### config.mk
export PLATFORM = ihp-sg13g2
export DESIGN_NAME = perceptron_trainer_seq
export DESIGN_NICKNAME = d
export VERILOG_FILES = /design/src/rtl/perceptron_trainer_seq.sv
export SDC_FILE = /design/constraint.sdc
export NUM_CORES = 1
export LEC_CHECK = 0
export BUFFER_PORTS_ARGS = -buffer_cell sg13g2_buf_2
export CAP_MARGIN = 40
export CORE_MARGIN = 24
export CORE_UTILIZATION = 40
export CTS_CLUSTER_DIAMETER = 40
export DETAILED_ROUTE_END_ITERATION = 6
export MAX_ROUTING_LAYER = Metal4
export PLACE_DENSITY = 0.54
export SETUP_SLACK_MARGIN = 0.1
export SYNTH_ARGS = -nofsm -noshare
export SYNTH_HDL_FRONTEND = slang
export SYNTH_SLANG_ARGS = --single-unit
### constraint.sdc
create_clock -name clk -period 4.7 [get_ports clk]
set_input_delay 0.47 -clock clk [delete_from_list [all_inputs] [get_ports clk]]
set_output_delay 0.47 -clock clk [all_outputs]
set_load 0.1 [all_outputs]
### src/rtl/perceptron_trainer_seq.sv
// perceptron_trainer_seq: online perceptron trainer/classifier with serial MAC, step activation and error-driven update.
// Optional PERCEPTRON_SAT_EN clamps updated weights/bias instead of wrapping them.
module perceptron_trainer_seq #(
    parameter int DIM      = 4,
    parameter int DW       = 8,
    parameter int WW       = 16,
    parameter int ACC_W    = DW + WW + $clog2(DIM + 2),
    parameter int LR_SHIFT = 0,
    parameter int AW       = $clog2(DIM + 1)
) (
    input  logic              clk,
    input  logic              rst_n,
    input  logic              s_valid,
    output logic              s_ready,
    input  logic [DIM*DW-1:0] s_x,
    input  logic              s_y,
    input  logic              s_train,
    output logic              o_valid,
    output logic              o_pred,
    output logic              o_err,
    input  logic              w_wr_en,
    input  logic [AW-1:0]     w_addr,
    input  logic [WW-1:0]     w_wdata,
    output logic [WW-1:0]     w_rdata,
    output logic [15:0]       upd_cnt,
    output logic              busy
);
    typedef enum logic [1:0] {IDLE, MAC, UPD, RESP} state_t;
    state_t state, state_nx;
    logic signed [WW-1:0]    w [DIM+1];
    logic signed [WW-1:0]    w_nx [DIM+1];
    // x_r[DIM] is held at 1 so the bias goes through the same MAC path as the features
    logic signed [DW-1:0]    x_r [DIM+1];
    logic                    y_r, train_r;
    logic [AW-1:0]           k;
    logic signed [ACC_W-1:0] acc;
    logic signed [DW+WW-1:0] prod;
    logic                    hs, pred, err, do_upd;
    assign s_ready = (state == IDLE) && !w_wr_en;
    assign hs      = s_valid && s_ready;
    assign busy    = state != IDLE;
    assign o_valid = state == RESP;
    assign pred    = acc > 0;
    assign err     = pred != y_r;
    assign do_upd  = (state == UPD) && train_r && err;
    assign prod    = x_r[k] * w[k];
    assign w_rdata = (w_addr <= AW'(DIM)) ? w[w_addr] : '0;
    always_comb begin
        state_nx = state;
        unique case (state)
            IDLE:    state_nx = hs ? MAC : IDLE;
            MAC:     state_nx = (k == AW'(DIM)) ? UPD : MAC;
            UPD:     state_nx = RESP;
            default: state_nx = IDLE;
        endcase
    end
    genvar g;
    for (g = 0; g <= DIM; g++) begin : g_upd
        logic signed [DW-1:0] xs;
        logic signed [WW:0]   d, s;
        assign xs = x_r[g] >>> LR_SHIFT;
        assign d  = (g == DIM) ? (WW+1)'(1) : {{(WW+1-DW){xs[DW-1]}}, xs};
        assign s  = {w[g][WW-1], w[g]} + (y_r ? d : -d);
`ifdef PERCEPTRON_SAT_EN
        assign w_nx[g] = (s[WW] ^ s[WW-1]) ? {s[WW], {(WW-1){~s[WW]}}} : s[WW-1:0];
`else
        assign w_nx[g] = s[WW-1:0];
`endif
    end
    always_ff @(posedge clk) begin
        if (!rst_n) begin
            state   <= IDLE;
            k       <= '0;
            acc     <= '0;
            y_r     <= 1'b0;
            train_r <= 1'b0;
            o_pred  <= 1'b0;
            o_err   <= 1'b0;
            upd_cnt <= '0;
            for (int i = 0; i <= DIM; i++) begin
                w[i]   <= '0;
                x_r[i] <= '0;
            end
        end else begin
            state <= state_nx;
            if (hs) begin
                for (int i = 0; i < DIM; i++) x_r[i] <= s_x[i*DW +: DW];
                x_r[DIM] <= DW'(1);
                y_r      <= s_y;
                train_r  <= s_train;
                acc      <= '0;
                k        <= '0;
            end
            if (state == MAC) begin
                acc <= acc + ACC_W'(prod);
                k   <= k + 1'b1;
            end
            if (state == IDLE && w_wr_en && w_addr <= AW'(DIM)) w[w_addr] <= w_wdata;
            if (do_upd) begin
                for (int i = 0; i <= DIM; i++) w[i] <= w_nx[i];
                upd_cnt <= upd_cnt + {15'd0, upd_cnt != 16'hFFFF};
            end
            if (state == UPD) begin
                o_pred <= pred;
                o_err  <= err;
            end
        end
    end
endmodule

==> results of run 1 <==
==> final timing paths <==
check / from / endpoint / slack, ns / depth (start not counted)
setup reg to reg: register / acc[25]$_SDFFE_PN0P_ / 0.28 / 24
setup / recovery: register / acc[25]$_SDFFE_PN0P_ / 0.28 / 24
hold / removal: o_err$_SDFFE_PN0P_ / o_err$_SDFFE_PN0P_ / 0.30 / 2
hold reg to reg: o_err$_SDFFE_PN0P_ / o_err$_SDFFE_PN0P_ / 0.30 / 2
==> cell families after synthesis <==
family | count (synthesis)
and+or+nand+nor | 1282
AOI/OAI and AO/OA | 827
buffers and inverters | 616
xor gates and xnor gates | 325
DFF | 168
muxes | 156
other | 1
==> layout make-up <==
| class | count | share of cell area (%) |
|---|---|---|
| tie cells | 168 | 2.82 |
| clock inverters | 8 | 0.101 |
| repair buffers | 371 | 6.90 |
| multi-input cells | 2590 | 64.1 |
| clock buffers | 49 | 5.14 |
| inverters | 150 | 1.91 |
| flip-flops and latches | 168 | 19.0 |
==> cell usage in the layout, fill, tap and decap left out <==
cell,count
nor3_2,3
inv_1,153
a21oi_1,212
nor2_1,269
and3_1,25
nand2_1,286
tiehi,168
buf_8,4
buf_4,2
nand2b_2,1
nand2_2,1
buf_2,117
mux4_1,28
nand3b_1,17
buf_1,248
a221oi_1,35
nor3_1,108
a21o_1,98
a21oi_2,3
buf_16,49
or4_1,9
nand4_1,42
nand2b_1,82
nor4_2,5
and2_1,108
nor2b_1,77
dfrbpq_1,168
nor4_1,36
inv_2,5
nor2b_2,3
nor2_2,4
or3_1,28
xor2_1,68
nand3_1,112
xnor2_1,257
a22oi_1,151
and4_1,22
or2_1,44
mux2_1,128
o21ai_1,328
==> power breakdown <==
group / total (mW) / internal (mW) / switching [mW]
clock: 2.14 / 1.52 / 0.623
combinational: 0.839 / 0.334 / 0.505
sequential: 2.03 / 1.99 / 0.0451
total: 5.02 / 3.84 / 1.17
==> metrics by stage <==
stage	util (%)	total power [mW]	std cells	setup WS, ns	instance area, um2
finish	43.2	5.02	3504	0.280	43300
global route	43.2	5.23	3504	0.0193	43300
CTS	42.7	5.03	3458	0.125	42800
detailed placement	40.5	2.87	3401	0.0704	40500
global placement	40.5	2.85	3401	0.201	40500
floorplan	-	2.69	3542	1.13	42000
==> critical path, stage by stage (launching register included) <==
cell	delay (ns)
dfrbpq_1	0.25
buf_1	0.24
buf_1	0.27
mux2_1	0.23
a22oi_1	0.14
buf_1	0.18
nand2b_1	0.16
o21ai_1	0.11
and4_1	0.13
nor2_2	0.09
xor2_1	0.22
xnor2_1	0.27
xnor2_1	0.21
xnor2_1	0.26
xor2_1	0.19
nand4_1	0.09
nand3_1	0.20
a221oi_1	0.20
buf_2	0.14
nand3_1	0.09
a22oi_1	0.16
nor2b_2	0.07
a221oi_1	0.19
or4_1	0.18
nand3_1	0.06
==> timing repair <==
item | CTS | global route
endpoints found under the setup margin | 0 | 12
endpoints found under the hold margin | 0 | 0
resized for setup | 0 | 10
hold buffers | 0 | 0
setup buffers | 0 | 46
==> layer usage <==
metal,up-vias,global-route usage [%],share of wire (%)
Metal5,-,-,0
Metal4,0,0.349,5.5
Metal3,830,16.4,45
Metal2,10700,23.8,49
Metal1,11600,-,-
==> registers in the layout, indices dropped and copies added (netlist names), named ones only <==
register	count
x_r	33
acc	27
y_r	1
w	80
o_err	1
train_r	1
upd_cnt	16
state	2
k	3
o_pred	1
==> summary.txt, run 1 <==
Status = finished, violations left
Violations in the final reports = fanout limit
Final setup violation count = 0
Startpoint Class = register
Clk slew on worst S/H paths = 0.03 ns
Synth top area share = 20.2%
DR vias/cell = 6.61
Post-synth top cells = buf_1, o21ai_1, nand2_1
Maximum VDD drop = 4.06 mV
Pin count of the biggest net entering global routing = 17
Root Buffer = buf_16
Top FF cell, synth = dfrbpq_1
Cells after Synth = 3375
Post-synthesis sequential area ratio = 20.2%
CTS buffer count = 49
IO buf count = 93
DR WL/cell = 30.3 um
Largest family of logic cells by synthesized area = simple AND/OR/NAND/NOR gates
Leakage = 3710 nW
Post-synthesis compound-gate area fraction = 20.4%
Metal3 wire len = 47.9 mm
WP data required = 4.92 ns
Critical path type = register to register
Post-synth cell types = 40
Multi-input logic area = 0.0277 mm2
Residual DRC = 0
Cell with the most instances after synthesis = buf_1
Overflow after GRT = 0
Share of layout cells above drive strength 1 = 5.62%
RSZ-0062 raised after global routing = yes
Die H = 367 um
DRT iter0 DRCs = 1422
Fmax = 226 MHz
Mean Syn Cell Area = 12.1 um2
Max-slew violations = 0
Worst Tran Pin Value = 0.730 ns
Routability Congestion = 0.636
Tapcell Cnt = 0
Yosys warns = 6
Worst-skew pair later-pin latency = 0.35 ns
CTS Buffer Depth = 3
Area Growth Syn to Fin = 6.13%
Die W = 367 um
GRT Util Overall = 13.7%
Metal4 routed WL = 5.84 mm
Vias in the first global route = 22100
Max-fanout violation count = 1
Setup TNS = 0 ns
Multiplexer area fraction after synthesis = 8.31%
Top post-synthesis cells by area = dfrbpq_1, xnor2_1, o21ai_1
WP data arrival = 4.64 ns
Antenna-violating nets left = 0
Power Density = 116 mW/mm2
Fill cells = 6455
ANT cells = 0
Mapped Area = 0.0408 mm2
Seq cells post-synth = 168
CTS sink cnt = 168
Critical path capture point type = register
Clk_skew = 0.0541 ns
Drt total wl = 106 mm
Worst relative slew slack = 70.9%
Fin Hold WS = 0.302 ns
H-tree depth = 5
Core area = 0.100 mm2
Final Net Count = 3555
XOR/XNOR share of the synthesized area = 11.6%
Endpoints failing hold = 0
Min Clock Period, post-route = 4.42 ns
First-pass GRT wire length = 158 mm
Antenna violations before repair = 0
Fin crit share = 94.0%
Initial Utilization = 40.7%
FF+latch area = 0.00823 mm2
Post-synthesis simple-gate area fraction = 27.7%
Metal2 wire length = 52.5 mm
Via count = 23200
Post-detail-place hpwl = 87.9 mm
Crit path max fanout = 8
CTS tree = built
Pre-antenna DRT Iters = 5
Die ar. = 0.135 mm2
Worst hold path type = register to register
Cell taking the most area after synthesis = dfrbpq_1
Number of core rows = 83
Maxcap violations = 0
Top Ports = 94
No activity file was read; power rests on OpenSTA's default activity.
==> run 2, diff against run 1 <==
--- a/config.mk
+++ b/config.mk
@@ -8,11 +8,11 @@
 export BUFFER_PORTS_ARGS = -buffer_cell sg13g2_buf_2
 export CAP_MARGIN = 40
 export CORE_MARGIN = 24
-export CORE_UTILIZATION = 40
+export CORE_UTILIZATION = 55
 export CTS_CLUSTER_DIAMETER = 40
 export DETAILED_ROUTE_END_ITERATION = 6
 export MAX_ROUTING_LAYER = Metal4
-export PLACE_DENSITY = 0.54
+export PLACE_DENSITY = 0.71
 export SETUP_SLACK_MARGIN = 0.1
 export SYNTH_ARGS = -nofsm -noshare
 export SYNTH_HDL_FRONTEND = slang
==> summary.txt, run 2 (synthesis results as in run 1) <==
Status = finished, violations left
Die H = 320 um (-13%)
Worst Tran Pin Value = 0.560 ns (-0.170 ns)
CTS buffer count = 49 (unchanged)
GRT Util Overall = 17.3% (+3.5 points)
Maximum VDD drop = 3.50 mV (-14%)
Endpoints failing hold = 0 (unchanged)
WP data required = 4.97 ns (+0.05 ns)
Most flops, register = w
Max FFs per register = 80 (unchanged)
CTS tree = built
Die ar. = 0.103 mm2 (-24%)
Drt total wl = 102 mm (-4.2%)
Clk slew on worst S/H paths = 0.03 ns (about the same)
Residual DRC = 1 (+1)
CTS Buffer Depth = 3 (unchanged)
Most frequent cells in the layout = o21ai_1, buf_1, nand2_1
Top Ports = 94 (unchanged)
Flop2flop setup slack = 0.28 ns (about the same)
DR vias/cell = 6.77 (+2.4%)
WP data arrival = 4.69 ns (+0.05 ns)
IO buf count = 93 (unchanged)
Critical path type = register to register
Fin crit share = 94.0% (about the same)
Antenna-violating nets left = 0 (unchanged)
Tapcell Cnt = 0 (unchanged)
Worst relative slew slack = 77.7% (+6.8 points)
Max-slew violations = 0 (unchanged)
DRT iter0 DRCs = 1985 (+40%)
Root Buffer = buf_8
Reg2reg end = acc[25]$_SDFFE_PN0P_
Most common cell after layout, fill and taps aside = o21ai_1
Reg2Reg Depth = 27 (+13%)
Power Density = 103 mW/mm2 (-11%)
Worst-skew pair later-pin latency = 0.49 ns (+0.14 ns)
Min Clock Period, post-route = 4.42 ns (-0.00425 ns)
Pre-CTS WS = 0.0875 ns (+0.0171 ns)
Antenna violations before repair = 1 (+1)
RSZ-0062 raised after global routing = no
Leakage = 2050 nW (-45%)
CTS sink cnt = 168 (unchanged)
Pin count of the biggest net entering global routing = 17 (unchanged)
Hold Startpoint = w_wdata[2]
Setup TNS = 0 ns (unchanged)
Core area = 0.0730 mm2 (-27%)
Startpoint Class = register
Hold_buf cts = 0 (unchanged)
Worst hold path type = input port to register
Number of core rows = 71 (-14%)
First-pass GRT wire length = 153 mm (-3.0%)
Pre-antenna DRT Iters = 7 (+2)
Violations in the final reports = DRC, fanout limit
Routability Congestion = 0.658 (+3.4%)
Area Growth Syn to Fin = 5.79%
Vias in the first global route = 22400 (+1.1%)
Share of layout cells above drive strength 1 = 6.21% (+0.59 points)
Fin Hold WS = 0.199 ns (-0.103 ns)
Cell Count Post-Placement = 3393 (-0.24%)
DR WL/cell = 28.5 um (-6.1%)
Max-fanout violation count = 1 (unchanged)
Clk_skew = 0.140 ns (+0.0861 ns)
Initial Utilization = 55.8% (+15 points)
Overflow after GRT = 0 (unchanged)
Via count = 24200 (+4.4%)
Min-Delay Endpoint = w[2][2]$_DFFE_PP_
Final Net Count = 3625 (+2.0%)
Crit path max fanout = 8 (unchanged)
Hold Path Stages = 3 (+1)
Die W = 320 um (-13%)
Critical path capture point type = register
Final setup violation count = 0 (unchanged)
Post-detail-place hpwl = 82.2 mm (-6.5%)
Maxcap violations = 0 (unchanged)
H-tree depth = 5 (unchanged)
Final non-filler cell total = 3574 (+2.0%)
ANT cells = 0 (unchanged)
Fin area = 0.0431 mm2 (-0.32%)
PnR worst setup slack = 0.284 ns (+0.00425 ns)
Fmax = 226 MHz (about the same)
Biggest registers after layout = w x80, x_r x33, acc x27
Placed Area = 0.0405 mm2 (-0.12%)
[run 2: changes by cell type in the layout (fill, tap and decap cells not counted), sizes merged]
cell and change:
buf +70
[run 2: what timing repair did]
item                                    CTS  global route
pin swaps                                 1            61
setup buffers                             1           123
endpoints found under the hold margin     0             0
endpoints found under the setup margin    2            14
gates resized for setup                   1            20
[run 2: area by class of cell]
class / instances / area (um2)
Clock buffer: 49 / 1500
Clock inverter: 8 / 43.5
Fill cell: 4127 / 29900
Inverter: 150 / 827
Multi-Input combinational cell: 2590 / 27800
Sequential cell: 168 / 8230
Tie cell: 168 / 1220
Timing Repair Buffer: 441 / 3530
[run 2: through the flow]
step	utilization, %	power (mW)
floorplan	-	2.69
global placement	55.4	2.83
detailed placement	55.4	2.85
CTS	57.6	4.39
global route	59.0	4.61
finish	59.0	4.43
[run 2: metal layers]
metal   vias up  global-route usage [%]  wire [um]
Metal5        -                       -          0
Metal4        0                    1.14       9160
Metal3     1375                    20.0      44600
Metal2    11000                    29.9      48100
Metal1    11800                       -          -
[run 2: how the worst max path moves through the flow]
stage                           end  slack [ns]  cells past startpoint
2_1_floorplan  acc[17]$_SDFFE_PN0P_        1.13                     28
3_3_place_gp   acc[26]$_SDFFE_PN0P_        0.26                     23
3_5_place_dp   acc[26]$_SDFFE_PN0P_        0.09                     23
4_1_cts        acc[26]$_SDFFE_PN0P_        0.11                     24
5_1_grt        acc[25]$_SDFFE_PN0P_        0.05                     28
6_report       acc[25]$_SDFFE_PN0P_        0.28                     27
[run 2: power by group]
group	internal (mW)	switching, mW
combinational	0.347	0.503
sequential	1.98	0.0478
clock	1.03	0.516
[run 2: critical path, cell delays in order (launching register included)]
cell	delay, ns
dfrbpq_1	0.27
buf_2	0.23
buf_2	0.20
mux4_1	0.25
buf_2	0.15
buf_2	0.13
nand3_1	0.11
buf_1	0.11
o21ai_1	0.05
a21oi_1	0.15
or3_1	0.22
a21oi_1	0.17
nor3_2	0.09
nor4_1	0.31
nor4_2	0.14
xor2_1	0.19
buf_1	0.14
xor2_1	0.17
nor3_1	0.18
a21oi_2	0.08
nor4_2	0.23
a22oi_1	0.19
nor2b_2	0.09
a221oi_1	0.06
buf_2	0.13
buf_1	0.08
o21ai_1	0.09
nand3_1	0.08
==> run 3, diff against run 2 <==
--- a/config.mk
+++ b/config.mk
@@ -14,6 +14,7 @@
 export MAX_ROUTING_LAYER = Metal4
 export PLACE_DENSITY = 0.71
 export SETUP_SLACK_MARGIN = 0.1
+export SLEW_MARGIN = 20
 export SYNTH_ARGS = -nofsm -noshare
 export SYNTH_HDL_FRONTEND = slang
 export SYNTH_SLANG_ARGS = --single-unit
==> constraint.sdc (replaced) <==
create_clock -name clk -period 5.7 [get_ports clk]
set_input_delay 0.57 -clock clk [delete_from_list [all_inputs] [get_ports clk]]
set_output_delay 0.57 -clock clk [all_outputs]
set_load 0.1 [all_outputs]
==> summary.txt, run 3 (synthesis results as in run 1) <==
DR vias/cell = 6.86 (+1.2%)
Hold_buf cts = 0 (unchanged)
Hold Startpoint = o_err$_SDFFE_PN0P_
Critical path type = register to register
Max-fanout violation count = 1 (unchanged)
Post-detail-place hpwl = 81.4 mm (-0.95%)
Sequential Power Share = 46.3% (+0.4 points)
Worst Tran Pin Value = 0.608 ns (+0.0479 ns)
Final Util = 57.2% (-1.8 points)
Maxcap violations = 0 (unchanged)
Leakage = 2100 nW (+2.4%)
Most flops, register = w
CTS resizes = 0 (-1)
Pin count of the biggest net entering global routing = 17 (unchanged)
CTS Buffer Depth = 3 (unchanged)
Final Net Count = 3475 (-4.1%)
ANT cells = 0 (unchanged)
Max FFs per register = 80 (unchanged)
Placed Area = 0.0403 mm2 (-0.52%)
Critical path capture point type = register
Worst hold path type = register to register
Reg2Reg Depth = 26 (-3.7%)
Min Clock Period, post-route = 4.91 ns (+0.493 ns)
Overflow after GRT = 0 (unchanged)
Max-slew violations = 0 (unchanged)
Post-CTS Setup Inserts = 0 (-1)
Violations in the final reports = fanout limit
Area Growth Syn to Fin = 2.57%
Flop2flop setup slack = 0.79 ns (+0.51 ns)
Crit path max fanout = 8 (unchanged)
Tapcell Cnt = 0 (unchanged)
IO buf count = 93 (unchanged)
CTS buffer count = 49 (unchanged)
Status = finished, violations left
CTS sink cnt = 168 (unchanged)
Fill cells = 4307 (+4.4%)
Net switching power = 0.880 mW (-18%)
Clk slew on worst S/H paths = 0.03 ns (about the same)
Maximum VDD drop = 2.32 mV (-34%)
Reg2reg end = acc[25]$_SDFFE_PN0P_
Routability Congestion = 0.666 (+1.2%)
Multi-input logic area = 0.0277 mm2 (-0.22%)
Number of core rows = 71 (unchanged)
Share of layout cells above drive strength 1 = 4.76% (-1.5 points)
Drt total wl = 99.5 mm (-2.2%)
Residual DRC = 0 (-1)
Via count = 23500 (-3.0%)
Top Ports = 94 (unchanged)
Hold Path Stages = 2 (-1)
Die ar. = 0.103 mm2 (unchanged)
Most common cell after layout, fill and taps aside = o21ai_1
Pre-CTS WS = 0.936 ns (+0.849 ns)
DRT iter0 DRCs = 1977 (-0.40%)
P_int = 2.74 mW (-18%)
Antenna-violating nets left = 0 (unchanged)
WP data arrival = 5.17 ns (+0.48 ns)
Fin area = 0.0418 mm2 (-3.0%)
H-tree depth = 5 (unchanged)
Fin crit share = 86.1% (-7.8 points)
Pre-antenna DRT Iters = 5 (-2)
Clock power share = 35.1% (+0.2 points)
Fmax = 204 MHz (-10%)
Clk_skew = 0.0178 ns (-0.122 ns)
Worst-skew pair later-pin latency = 0.40 ns (-0.09 ns)
PnR worst setup slack = 0.791 ns (+0.507 ns)
Biggest registers after layout = w x80, x_r x33, acc x27
Root Buffer = buf_8
CTS tree = built
FF+latch area = 0.00823 mm2 (unchanged)
Final setup violation count = 0 (unchanged)
Power Density = 86.7 mW/mm2 (-16%)
WP data required = 5.96 ns (+0.99 ns)
Vias in the first global route = 22000 (-1.6%)
Most frequent cells in the layout = o21ai_1, nand2_1, nor2_1
Setup TNS = 0 ns (unchanged)
Initial Utilization = 55.8% (unchanged)
First-pass GRT wire length = 152 mm (-0.40%)
RSZ-0062 raised after global routing = no
Startpoint Class = register
Endpoints failing hold = 0 (unchanged)
Min-Delay Endpoint = o_err$_SDFFE_PN0P_
GRT Util Overall = 17.2% (-0.058 points)
Die H = 320 um (unchanged)
Combinational cell fraction of total power = 18.6% (-0.6 points)
Antenna violations before repair = 0 (-1)
DR WL/cell = 29.1 um (+2.1%)
Core area = 0.0730 mm2 (unchanged)
Switch share = 24.3% (+0.18 points)
Worst relative slew slack = 75.8% (-1.9 points)
Die W = 320 um (unchanged)
==> run 3: cell types whose count changed in the layout (fill, tap and decap cells not counted), sizes merged <==
cell / previous run / this run
buf: 490 / 340
==> run 3: through the flow <==
step           cells  hold WS [ns]  power, mW
4_1_cts         3424         0.305       3.62
6_report        3424         0.304       3.63
5_1_grt         3424         0.322       3.76
2_1_floorplan   3542         0.270       2.22
3_5_place_dp    3367         0.296       2.35
3_3_place_gp    3367         0.295       2.33
==> run 3: worst max-delay path by stage <==
stage,endpoint,slack (ns)
4_1_cts,acc[25]$_SDFFE_PN0P_,0.91
6_report,acc[25]$_SDFFE_PN0P_,0.79
2_1_floorplan,acc[17]$_SDFFE_PN0P_,2.13
5_1_grt,acc[25]$_SDFFE_PN0P_,0.25
3_5_place_dp,acc[25]$_SDFFE_PN0P_,0.94
3_3_place_gp,acc[17]$_SDFFE_PN0P_,1.10
==> run 3: final cells by class <==
| type | instances | share of cell area (%) |
|---|---|---|
| clock buffer | 49 | 3.60 |
| clock inverter | 8 | 0.104 |
| inverter | 150 | 1.97 |
| multi-input combinational | 2590 | 66.3 |
| sequential | 168 | 19.7 |
| tie | 168 | 2.92 |
| timing repair buffer | 291 | 5.46 |
==> run 3: layer usage <==
metal	part of all wire [%]	wire (um)	global-route usage (%)
Metal4	8.3	8300	1.03
Metal5	0	0	-
Metal3	44	43900	19.7
Metal2	48	47300	30.2
==> run 3: power by group through the flow <==
stage	Combinational [mW]	Sequential, mW	Clock (mW)
after floorplan	0.567	1.65	0
after global placement	0.640	1.69	0
after detailed placement	0.658	1.69	0
after CTS	0.661	1.68	1.28
after global routing	0.737	1.68	1.34
final	0.676	1.68	1.27
==> run 3: critical path, cell delays in order (launching register included) <==
cell,delay [ns]
dfrbpq_1,0.22
buf_1,0.19
buf_1,0.20
buf_1,0.22
mux4_1,0.21
buf_1,0.14
buf_1,0.21
buf_1,0.17
nand3_1,0.16
nor3_1,0.12
o21ai_1,0.18
and3_1,0.13
o21ai_1,0.20
nand2_1,0.14
a221oi_1,0.19
a22oi_1,0.16
nor2_1,0.26
mux2_1,0.24
a221oi_1,0.19
o21ai_1,0.12
a221oi_1,0.31
nand3_1,0.14
a22oi_1,0.18
nor2b_2,0.08
a221oi_1,0.19
or4_1,0.17
nand3_1,0.06
